<file path="config.mk">
export PLATFORM = asap7
export DESIGN_NAME = sync_filter_edge
export DESIGN_NICKNAME = d
export VERILOG_FILES = /design/src/rtl/sync_filter_edge.sv
export SDC_FILE = /design/constraint.sdc
export NUM_CORES = 1
export LEC_CHECK = 0
export ABC_AREA = 0
export BUFFER_PORTS_ARGS = -buffer_cell BUFx2_ASAP7_75t_R
export CORE_UTILIZATION = 25
export CORNER = BC
export DETAILED_ROUTE_END_ITERATION = 6
export HOLD_SLACK_MARGIN = 5.0
export MAX_ROUTING_LAYER = M5
export PLACE_DENSITY = 0.43
export SETUP_SLACK_MARGIN = 15.0
export SYNTH_ARGS = -nofsm -noshare
export SYNTH_HDL_FRONTEND = slang
export SYNTH_SLANG_ARGS = --single-unit
</file>
<file path="constraint.sdc">
# times in ps, capacitances in fF
create_clock -name clk -period 129 [get_ports clk]
set_input_delay 19.35 -clock clk [delete_from_list [all_inputs] [get_ports clk]]
set_output_delay 19.35 -clock clk [all_outputs]
set_load 10 [all_outputs]
</file>
<file path="src/rtl/sync_filter_edge.sv">
// Multi-channel input conditioner: a synchronizer chain, a stable-count glitch filter and registered rise/fall pulses.
// Optional sticky event flags are enabled with `define SYNC_FILTER_STICKY_EN.
module sync_filter_edge #(
  parameter int              WIDTH      = 4,
  parameter int              STAGES     = 2,
  parameter logic [WIDTH-1:0] RST_VAL   = {WIDTH{1'b1}},
  parameter int              FILTER_CNT = 4
) (
  input  logic             clk,
  input  logic             n_rst,
  input  logic [WIDTH-1:0] async_in,
  output logic [WIDTH-1:0] sync_out,
  output logic [WIDTH-1:0] filt_out,
  output logic [WIDTH-1:0] rise,
  output logic [WIDTH-1:0] fall,
  output logic             changed
`ifdef SYNC_FILTER_STICKY_EN
  ,
  input  logic [WIDTH-1:0] clr_sticky,
  output logic [WIDTH-1:0] sticky_rise,
  output logic [WIDTH-1:0] sticky_fall
`endif
);

  localparam int               CNT_W   = $clog2(FILTER_CNT + 1);
  localparam logic [CNT_W-1:0] CNT_MAX = CNT_W'(FILTER_CNT - 1);
  localparam logic [CNT_W-1:0] CNT_ONE = CNT_W'(1);

  logic [WIDTH-1:0] sync_q [STAGES];
  logic [WIDTH-1:0] sync_d [STAGES];
  logic [CNT_W-1:0] cnt_q  [WIDTH];
  logic [CNT_W-1:0] cnt_d  [WIDTH];
  logic [WIDTH-1:0] filt_q;
  logic [WIDTH-1:0] filt_d;
  logic [WIDTH-1:0] rise_q;
  logic [WIDTH-1:0] rise_d;
  logic [WIDTH-1:0] fall_q;
  logic [WIDTH-1:0] fall_d;
  logic [WIDTH-1:0] sync_s;

  assign sync_s = sync_q[STAGES-1];

  // Pure shift chain: no logic between synchronizer stages.
  always_comb begin
    sync_d[0] = async_in;
    for (int k = 1; k < STAGES; k++) begin
      sync_d[k] = sync_q[k-1];
    end
  end

  // Per-channel filter: a mismatch must persist FILTER_CNT cycles before filt_out accepts it.
  always_comb begin
    filt_d = filt_q;
    rise_d = {WIDTH{1'b0}};
    fall_d = {WIDTH{1'b0}};
    for (int i = 0; i < WIDTH; i++) begin
      cnt_d[i] = cnt_q[i];
      if (sync_s[i] == filt_q[i]) begin
        cnt_d[i] = {CNT_W{1'b0}};
      end else if (cnt_q[i] == CNT_MAX) begin
        cnt_d[i]  = {CNT_W{1'b0}};
        filt_d[i] = sync_s[i];
        rise_d[i] = sync_s[i];
        fall_d[i] = ~sync_s[i];
      end else begin
        cnt_d[i] = cnt_q[i] + CNT_ONE;
      end
    end
  end

  // State registers with synchronous active-low reset.
  always_ff @(posedge clk) begin
    if (!n_rst) begin
      for (int k = 0; k < STAGES; k++) begin
        sync_q[k] <= RST_VAL;
      end
      for (int i = 0; i < WIDTH; i++) begin
        cnt_q[i] <= {CNT_W{1'b0}};
      end
      filt_q <= RST_VAL;
      rise_q <= {WIDTH{1'b0}};
      fall_q <= {WIDTH{1'b0}};
    end else begin
      for (int k = 0; k < STAGES; k++) begin
        sync_q[k] <= sync_d[k];
      end
      for (int i = 0; i < WIDTH; i++) begin
        cnt_q[i] <= cnt_d[i];
      end
      filt_q <= filt_d;
      rise_q <= rise_d;
      fall_q <= fall_d;
    end
  end

  assign sync_out = sync_s;
  assign filt_out = filt_q;
  assign rise     = rise_q;
  assign fall     = fall_q;
  assign changed  = |(rise_q | fall_q);

`ifdef SYNC_FILTER_STICKY_EN
  logic [WIDTH-1:0] sticky_rise_q;
  logic [WIDTH-1:0] sticky_rise_d;
  logic [WIDTH-1:0] sticky_fall_q;
  logic [WIDTH-1:0] sticky_fall_d;

  // Flags are set from the visible pulse, so a clear in the pulse cycle loses to the set.
  always_comb begin
    sticky_rise_d = rise_q | (sticky_rise_q & ~clr_sticky);
    sticky_fall_d = fall_q | (sticky_fall_q & ~clr_sticky);
  end

  // Sticky flag registers.
  always_ff @(posedge clk) begin
    if (!n_rst) begin
      sticky_rise_q <= {WIDTH{1'b0}};
      sticky_fall_q <= {WIDTH{1'b0}};
    end else begin
      sticky_rise_q <= sticky_rise_d;
      sticky_fall_q <= sticky_fall_d;
    end
  end

  assign sticky_rise = sticky_rise_q;
  assign sticky_fall = sticky_fall_q;
`endif

endmodule

</file>
==> metrics.cfg, run 1 <==
[worst_hold_path]
hold-path-cell-count=3
hold_class=input pin to register
min_to=filt_out[3]$_SDFFE_PN1P_
worstHoldStart=n_rst

[power]
power_switching_w=0.000156
switching_share_pct=21.2
seqPwrFrac_pct=51.5
clkPwrFrac_pct=40.7
p_per_area_mw_per_mm2=28300
leakagePower_nw=19.6
cell_internal_pwr_w=0.000580
ir_drop_uv=6020
pwr-share-comb_pct=7.7

[setup_path]
rr_endpoint=rise[2]$_SDFF_PP0_
end_kind=output port
r2r_slack_ps=-0.3
r2r_cells=4
worstSetupPathType=register to output port
slowest_delay_ps=42
path_cells=AND4x1, AND5x1, INVx2, BUFx6f
cp.arrival_ps=152
start_kind=register
r2r_start=filt_out[2]$_SDFFE_PN1P_
path_max_fanout=2
crit_slowest_cell=DFFHQNx1
required_ps=110

[cells_and_area]
fin_nets=188
layout_commonest_cell=DFFHQNx1
postLayoutCoreUtil_pct=39.1
final_cell_mix=32 x DFFHQNx1, 28 x BUFx3, 19 x BUFx2, 18 x BUFx6f, 15 x INVx1
n_antenna_cell=0
fin_area_um2=26.0
drive_above_1_share_pct=53.6
area_delta_synth_final_pct=52.9

[floorplanning]
core-area_um2=66.5
die_h_um=10.2
dieWidth_um=10.2
initial_core_util_pct=25.6
die_area_um2=105
ios=23
rows=30

[global_route]
track_usage_pct=4.67
grt_pass1_vias=1168
grt_pass1_wl_um=463
grt_max_degree=13
overflow=0

[timing]
fin_crit_sh_pct=133
worst_pin_slew_ps=45.5
finClkSkew_ps=3.02
setup-violations-final=8
timing.fmax_mhz=5820
fin_ws_ps=-42.7
slew_headroom_pct=85.8
finalCriticalPeriod_ps=172
rsz0062_at_grt=true
final_hold_viol_count=0
slew_violations=0

[placed_design]
place_area_um2=20.9
place.gp.congestion=0.551
place_ws_ps=-12.0
io_buffers=22
dpl.hpwl_um=195

[cts]
clock_latency_ps=37
cts-root-buf=BUFx2
cts.path.max_buffers=2
htreeDepth=2
cts_made_buffers=5
cts.sinks=32
clk_pin_slew_worst_paths_ps=23
tritoncts=done

[drt]
drt-m2-wl_um=112
drt-total-wl_um=266
detail-route-antenna-nets=0
routed.top_layer=M5
drtIter0Drc=11
avgViaCountPerCell=4.49
drtPass1Iterations=2
wl_per_cell_um=1.09
wl_m4_um=22
drc_errors=0
wl_m3_um=120
vias=1090

[synth]
synth_nets=123
yosysSeqAreaShare_pct=54.9
synth.distinct_cells=16
synth_seq_cells=32
yosysWarnings=1
synth.top_cell.area_share_pct=54.9
syn_area_um2=17.0
yosysTopAreaCell=DFFHQNx1
synth_cells=117
synth.avg_cell_area_um2=0.145
ys_top_cells_by_area=DFFHQNx1 55%, INVx1 6.4%, AND3x1 6.2%, NAND2x1 4.1%, XOR2x1 4.1%

[run]
cap_viol_max_count=0

[run_status]
violations=negative setup slack
run_status=finished, violations left

[worst max path at each step]
stage | from | end | slack, ps | cells past startpoint
finish | rise[0]$_SDFF_PP0_ | changed | -43 | 4
global route | rise[1]$_SDFF_PP0_ | changed | -48 | 4
CTS | rise[3]$_SDFF_PP0_ | changed | -44 | 4
detailed placement | rise[0]$_SDFF_PP0_ | changed | -12 | 4
global placement | rise[1]$_SDFF_PP0_ | changed | -10 | 4
floorplan | rise[1]$_SDFF_PP0_ | changed | 3 | 3
[synthesized netlist by cell type]
cell and instances:
XOR2x2 4, NOR2x1 4, AND2x4 3, AOI21x1 4
OA211x2 4, AND4x2 4, AND4x1 1, XOR2x1 4
BUFx2 2, NAND2x1 8, AND5x1 2, DFFHQNx1 32
OAI21x1 4, AND2x2 4, AND3x1 12, INVx1 25
[through the flow]
| step | setup TNS [ps] | hold WS (ps) | power (W) | std cells |
|---|---|---|---|---|
| after detailed placement | -12.0 | 30.6 | 0.000435 | 203 |
| final | -80.7 | 11.7 | 0.000737 | 243 |
| after floorplan | 0 | 18.5 | 0.000423 | 117 |
| after CTS | -88.4 | 10.8 | 0.000742 | 239 |
| after global placement | -10.0 | 30.6 | 0.000435 | 203 |
| after global routing | -137 | 12.2 | 0.000756 | 243 |
[final cells by class]
class                           instances  area [µm²]
Clock buffer                            8       0.948
Fill cell                             329        40.5
Inverter                               25        1.25
Sequential cell                        32        9.33
Multi-Input combinational cell         58        6.62
Timing Repair Buffer                   60        6.09
Tap cell                               60        1.75
[flip-flops by register name, summed over array words and instances (netlist names)]
name      flops
filt_out      4
rise          4
cnt_q        12
fall          4
sync_q        8
[power groups by stage]
stage	Sequential, W	Clock, W	Combinational, W
after floorplan	0.000396	0	0.0000266
after global placement	0.000396	0	0.0000394
after detailed placement	0.000396	0	0.0000395
after CTS	0.000380	0.000306	0.0000562
after global routing	0.000380	0.000317	0.0000596
final	0.000380	0.000300	0.0000570
[critical path, delay by kind of cell (launching register included)]
| kind | cells | cell delay (ps) |
|---|---|---|
| flip-flops | 1 | 42 |
| AND/OR/NAND/NOR | 2 | 50 |
| buffers and inverters | 2 | 22 |
[layer usage]
| metal | vias to the layer above | GRT usage (%) |
|---|---|---|
| M7 | - | - |
| M3 | 37 | 6.96 |
| M6 | 0 | - |
| M2 | 552 | 7.04 |
| M1 | 489 | - |
| M4 | 12 | 1.96 |
| M5 | 0 | 1.67 |
[logic make-up (layout without fill, tap and decap cells)]
logic type / Yosys count / count (layout) / share of synthesized area (%)
buffers and inverters: 27 / 93 / 7.29
XOR/XNOR: 8 / 8 / 7.89
flip-flops: 32 / 32 / 54.9
AO/OA/AOI/OAI: 12 / 12 / 8.23
AND/OR/NAND/NOR: 38 / 38 / 21.7
[timing repair]
action,in CTS,in global routing
hold buffers,9,0
gates resized for setup,53,5
endpoints found under the setup margin,24,34
pin swaps,11,6
setup buffers,19,4
endpoints found under the hold margin,7,0
(Power assumes the default switching activity.)
==> inputs of run 2 (changes only) <==
- REMOVE_ABC_BUFFERS: not set -> 1
==> run 2 against run 1 <==
Effect of this change:
- the flow still finishes with violations (negative setup slack)
- first-iteration DRC count up 45%
- combinational power up 2%
- flip-flop and latch count unchanged
- clock power down 25%
- critical endpoint unchanged
- largest cell class unchanged
==> metrics.cfg, run 2 (synthesis results as in run 1) <==
[floorplanning]
initial_core_util_pct=25.6  ; unchanged
die_area_um2=105  ; unchanged
dieWidth_um=10.2  ; unchanged
rows=30  ; unchanged
die_h_um=10.2  ; unchanged
ios=23  ; unchanged
core-area_um2=66.5  ; unchanged

[timing]
holdWs_ps=12.9  ; was 11.7 ps
tns_ps=-92.3  ; was -80.7 ps
slew_headroom_pct=84.5  ; was 85.8%
fin_crit_sh_pct=134  ; was 133%
slew_violations=0  ; unchanged
setup-violations-final=10  ; was 8
worst_pin_slew_ps=49.5  ; was 45.5 ps
final_hold_viol_count=0  ; unchanged
timing.fmax_mhz=5770  ; was 5820 MHz
fin_ws_ps=-44.4  ; was -42.7 ps
rsz0062_at_grt=true  ; unchanged
finClkSkew_ps=2.95  ; was 3.02 ps
finalCriticalPeriod_ps=173  ; was 172 ps

[cells_and_area]
max_flop_register=cnt_q  ; unchanged
largest_register_ffs=12  ; unchanged
reg_top3=cnt_q: 12 flops, sync_q: 8 flops  ; unchanged
layout_commonest_cell=DFFHQNx1  ; unchanged
final_cell_mix=32 x DFFHQNx1, 26 x BUFx3, 19 x BUFx2, 18 x BUFx6f, 16 x INVx1  ; was 32 x DFFHQNx1, 28 x BUFx3, 19 x BUFx2, 18 x BUFx6f, 15 x INVx1
drive_above_1_share_pct=51.9  ; was 53.6%
area_delta_synth_final_pct=50.1  ; was 52.9%
fin_nets=186  ; was 188
n_antenna_cell=0  ; unchanged

[cts]
cts.sinks=32  ; unchanged
clk_pin_slew_worst_paths_ps=23  ; about the same
cts_made_buffers=5  ; unchanged
htreeDepth=2  ; unchanged
cts-root-buf=BUFx2  ; unchanged
clock_latency_ps=37  ; about the same
cts.path.max_buffers=2  ; unchanged
tritoncts=done  ; unchanged

[setup_path]
slowest_delay_ps=42  ; about the same
r2r_start=sync_q[0][4]$_SDFF_PN1_  ; was filt_out[2]$_SDFFE_PN1P_
path_buf_inv=2  ; unchanged
path_max_fanout=2  ; unchanged
cp_top_family=simple AND/OR/NAND/NOR gates  ; unchanged
worstSetupPathType=register to output port  ; unchanged
required_ps=110  ; about the same
r2r_slack_ps=-7  ; was -0.3 ps
end_kind=output port  ; unchanged
r2r_cells=5  ; was 4
crit_slowest_cell=DFFHQNx1  ; unchanged
rr_endpoint=rise[0]$_SDFF_PP0_  ; was rise[2]$_SDFF_PP0_
start_kind=register  ; unchanged
path_cells=AND4x1, AND5x1, INVx1, BUFx6f  ; was AND4x1, AND5x1, INVx2, BUFx6f
cp.arrival_ps=154  ; was 152 ps

[power]
seqPwrFrac_pct=57.4  ; was 51.5%
power_switching_w=0.000162  ; was 0.000156 W
pwr-share-comb_pct=8.8  ; was 7.7%
ir_drop_uv=5700  ; was 6020 µV
clkPwrFrac_pct=33.8  ; was 40.7%
p_per_area_mw_per_mm2=25900  ; was 28300 mW/mm²
leakagePower_nw=18.8  ; was 19.6 nW
cell_internal_pwr_w=0.000500  ; was 0.000580 W
switching_share_pct=24.4  ; was 21.2%

[drt]
wl_per_cell_um=1.17  ; was 1.09 µm
drt-total-wl_um=282  ; was 266 µm
drtPass1Iterations=3  ; was 2
detail-route-antenna-nets=0  ; unchanged
avgViaCountPerCell=4.68  ; was 4.49
drtIter0Drc=16  ; was 11
drc_errors=0  ; unchanged
vias=1128  ; was 1090

[placed_design]
dpl.hpwl_um=199  ; was 195 µm
io_buffers=22  ; unchanged
place_ws_ps=-11.9  ; was -12.0 ps
place.gp.congestion=0.506  ; was 0.551

[worst_hold_path]
min_to=sync_q[0][3]$_SDFF_PN1_  ; was filt_out[3]$_SDFFE_PN1P_
worstHoldStart=async_in[3]  ; was n_rst
hold-path-cell-count=5  ; was 3
hold_class=input pin to register  ; unchanged

[global_route]
grt_max_degree=15  ; was 13
track_usage_pct=4.86  ; was 4.67%
grt_pass1_wl_um=470  ; was 463 µm
overflow=0  ; unchanged
grt_pass1_vias=1122  ; was 1168

[run_status]
run_status=finished, violations left  ; unchanged
violations=negative setup slack  ; unchanged

[run]
cap_viol_max_count=0  ; unchanged

==> run 2: power groups by stage <==
stage | Sequential (W) | Clock [W] | Combinational, W
floorplan | 0.000396 | 0 | 0.0000208
global placement | 0.000396 | 0 | 0.0000396
detailed placement | 0.000396 | 0 | 0.0000398
CTS | 0.000380 | 0.000231 | 0.0000559
global route | 0.000380 | 0.000240 | 0.0000606
finish | 0.000380 | 0.000224 | 0.0000584
==> run 2: worst max-delay path by stage <==
stage                       startpoint      end  slack, ps  cells after the start
floorplan           rise[1]$_SDFF_PP0_  changed         -6                      3
global placement    rise[1]$_SDFF_PP0_  changed        -10                      4
detailed placement  rise[1]$_SDFF_PP0_  changed        -12                      4
CTS                 rise[1]$_SDFF_PP0_  changed        -46                      4
global route        rise[1]$_SDFF_PP0_  changed        -51                      4
finish              rise[1]$_SDFF_PP0_  changed        -44                      4
==> run 2: stage by stage <==
stage	cells	power (W)	instance area (µm²)	utilization, %
global placement	205	0.000435	20.9	31.4
CTS	237	0.000667	25.0	37.7
detailed placement	205	0.000435	20.9	31.4
finish	241	0.000662	25.5	38.4
global route	241	0.000681	25.5	38.4
floorplan	115	0.000417	16.9	-
==> run 2: timing repair <==
| item | in CTS | in global routing |
|---|---|---|
| pin swaps | 12 | 6 |
| setup buffers | 15 | 4 |
| hold endpoints to repair | 6 | 0 |
| hold buffers | 9 | 0 |
| endpoints found under the setup margin | 22 | 34 |
| gates resized for setup | 63 | 2 |
==> run 2: area by class of cell <==
class	count	area [µm²]
sequential	32	9.33
tap	60	1.75
fill	326	41.0
inverter	25	1.24
multi-input combinational	58	6.60
timing repair buffer	58	5.92
clock inverter	1	0.0729
clock buffer	7	0.598
==> run 2: routing by layer <==
metal / wire length (µm) / GRT usage [%] / vias up
M2: 117 / 7.03 / 598
M6: 0 / - / 0
M7: 0 / - / -
M4: 20 / 2.12 / 13
M1: - / - / 485
M3: 132 / 7.14 / 32
M5: 11 / 2.13 / 0
==> run 2: worst reg2reg max path, stage by stage, from the launching register on <==
cell	delay [ps]
DFFHQNx1	42
BUFx3	15
BUFx6f	11
XOR2x1	17
AND2x4	17
AND4x2	25
==> inputs of run 3 (changes only) <==
- CORE_MARGIN: not set -> 1.2
==> run 3 against run 2 <==
Effect of this change:
- clock power barely moved
- largest power group unchanged
- sequential power hardly changed
- global-route usage shrank 0.47 points
- critical path depth is the same
- hold slack worse by 0.36 ps
- clock skew decreased by 0.30 ps
- largest cell class unchanged
- core utilization up 2.6 points
- count of clock-buffer cells in the layout unchanged
- register-to-register slack is essentially flat
- setup slack better by 0.65 ps
- the flow still finishes with violations (negative setup slack)
- die area is 8.0% higher
- via count shrank 0.18%
==> metrics.cfg, run 3 (synthesis results as in run 1) <==
[timing]
slew_violations=0  ; unchanged
finClkSkew_ps=2.65  ; was 2.95 ps
worst_pin_slew_ps=54.3  ; was 49.5 ps
final_hold_viol_count=0  ; unchanged
timing.fmax_mhz=5790  ; was 5770 MHz
slew_headroom_pct=83.0  ; was 84.5%
fin_crit_sh_pct=134  ; about the same
finalCriticalPeriod_ps=173  ; about the same
rsz0062_at_grt=true  ; unchanged
setup-violations-final=9  ; was 10
fin_ws_ps=-43.7  ; was -44.4 ps
tns_ps=-93.6  ; was -92.3 ps

[placed_design]
io_buffers=22  ; unchanged
place_ws_ps=-11.4  ; was -11.9 ps
dpl.hpwl_um=209  ; was 199 µm
place_area_um2=20.8  ; was 20.9 µm²
place.gp.congestion=0.529  ; was 0.506

[floorplanning]
core-area_um2=63.8  ; was 66.5 µm²
initial_core_util_pct=26.6  ; was 25.6%
die_area_um2=113  ; was 105 µm²
die_h_um=10.6  ; was 10.2 µm
rows=29  ; was 30
ios=23  ; unchanged
dieWidth_um=10.6  ; was 10.2 µm

[worst_hold_path]
hold_class=input pin to register  ; unchanged

[cells_and_area]
area_delta_synth_final_pct=53.9  ; was 50.1%
seq_area_um2=9.33  ; unchanged
reg_top3=cnt_q: 12 flops, sync_q: 8 flops  ; unchanged
fillerInstances=327  ; was 326
multi_input_area_um2=6.78  ; was 6.60 µm²
n_antenna_cell=0  ; unchanged
drive_above_1_share_pct=53.2  ; was 51.9%
fin_area_um2=26.2  ; was 25.5 µm²
fin_nets=191  ; was 186
final_cell_mix=32 x DFFHQNx1, 29 x BUFx3, 20 x BUFx6f, 19 x BUFx2, 17 x INVx1  ; was 32 x DFFHQNx1, 26 x BUFx3, 19 x BUFx2, 18 x BUFx6f, 16 x INVx1
largest_register_ffs=12  ; unchanged
max_flop_register=cnt_q  ; unchanged
layout_commonest_cell=DFFHQNx1  ; unchanged

[cts]
cts.path.max_buffers=2  ; unchanged
clk_pin_slew_worst_paths_ps=23  ; about the same
tritoncts=done  ; unchanged
htreeDepth=2  ; unchanged
clock_latency_ps=37  ; about the same
cts.sinks=32  ; unchanged
cts_made_buffers=5  ; unchanged
cts-root-buf=BUFx2  ; unchanged

[setup_path]
end_kind=output port  ; unchanged
start_kind=register  ; unchanged
required_ps=110  ; about the same
worstSetupPathType=register to output port  ; unchanged
path_max_fanout=2  ; unchanged
cp.arrival_ps=153  ; was 154 ps

[power]
clkPwrFrac_pct=33.9  ; was 33.8%
power_switching_w=0.000163  ; was 0.000162 W
leakagePower_nw=19.7  ; was 18.8 nW
pwr-share-comb_pct=9.0  ; was 8.8%
ir_drop_uv=4380  ; was 5700 µV
seqPwrFrac_pct=57.1  ; was 57.4%
cell_internal_pwr_w=0.000501  ; was 0.000500 W
p_per_area_mw_per_mm2=25400  ; was 25900 mW/mm²
switching_share_pct=24.6  ; was 24.4%

[global_route]
grt_pass1_vias=1201  ; was 1122
overflow=0  ; unchanged
grt_pass1_wl_um=486  ; was 470 µm
grt_max_degree=16  ; was 15
track_usage_pct=4.39  ; was 4.86%

[drt]
detail-route-antenna-nets=0  ; unchanged
drtPass1Iterations=3  ; unchanged
drc_errors=0  ; unchanged
wl_per_cell_um=1.18  ; was 1.17 µm
drtIter0Drc=20  ; was 16
vias=1126  ; was 1128
avgViaCountPerCell=4.61  ; was 4.68
drt-total-wl_um=289  ; was 282 µm

[run]
cap_viol_max_count=0  ; unchanged

[run_status]
run_status=finished, violations left  ; unchanged
violations=negative setup slack  ; unchanged

-- run 3: cell type report --
cell class	count	share of cell area, %
clock inverter	1	0.279
multi-input combinational	58	25.9
clock buffer	7	2.28
inverter	25	4.68
timing repair buffer	63	24.7
sequential	32	35.7
tap	58	6.46
-- run 3: critical path: stages (launching register included) --
cell	delay, ps
DFFHQNx1	42
AND4x1	22
AND5x1	26
INVx1	8
BUFx6f	17
-- run 3: path summary, 6_finish.rpt --
| kind | from | to | slack, ps | depth (start not counted) |
|---|---|---|---|---|
| hold reg to reg | sync_q[0][0]$_SDFF_PN1_ | sync_q[0][4]$_SDFF_PN1_ | 31 | 1 |
| setup / recovery | rise[0]$_SDFF_PP0_ | changed | -44 | 4 |
| setup reg to reg | sync_q[0][6]$_SDFF_PN1_ | rise[2]$_SDFF_PP0_ | -6 | 5 |
| hold / removal | async_in[1] | sync_q[0][1]$_SDFF_PN1_ | 13 | 5 |
-- run 3: through the flow --
step | utilization (%) | power [W] | hold slack, ps | std cells
2_1_floorplan | - | 0.000417 | 13.9 | 115
3_3_place_gp | 32.5 | 0.000435 | 30.5 | 202
3_5_place_dp | 32.5 | 0.000435 | 30.6 | 202
4_1_cts | 39.6 | 0.000668 | 11.3 | 238
5_1_grt | 41.0 | 0.000683 | 10.5 | 244
6_report | 41.0 | 0.000665 | 12.5 | 244
-- run 3: timing repair --
item	in CTS	in global routing
resized for setup	62	6
hold buffers	9	0
pin swaps	14	7
endpoints found under the setup margin	23	37
setup buffers	19	6
hold endpoints to repair	7	0
-- run 3: routing by layer --
metal,vias up,wire length (µm),GRT usage [%]
M5,0,7,1.52
M1,495,-,-
M2,576,121,6.51
M7,-,0,-
M3,44,134,6.65
M4,11,24,1.87
M6,0,0,-
-- run 3: power by group through the flow --
stage                     clock network (W)  logic (W)  registers, W
after global routing               0.000240  0.0000626      0.000380
after CTS                          0.000232  0.0000571      0.000380
after global placement                    0  0.0000395      0.000396
final                              0.000225  0.0000601      0.000379
after floorplan                           0  0.0000208      0.000396
after detailed placement                  0  0.0000397      0.000396
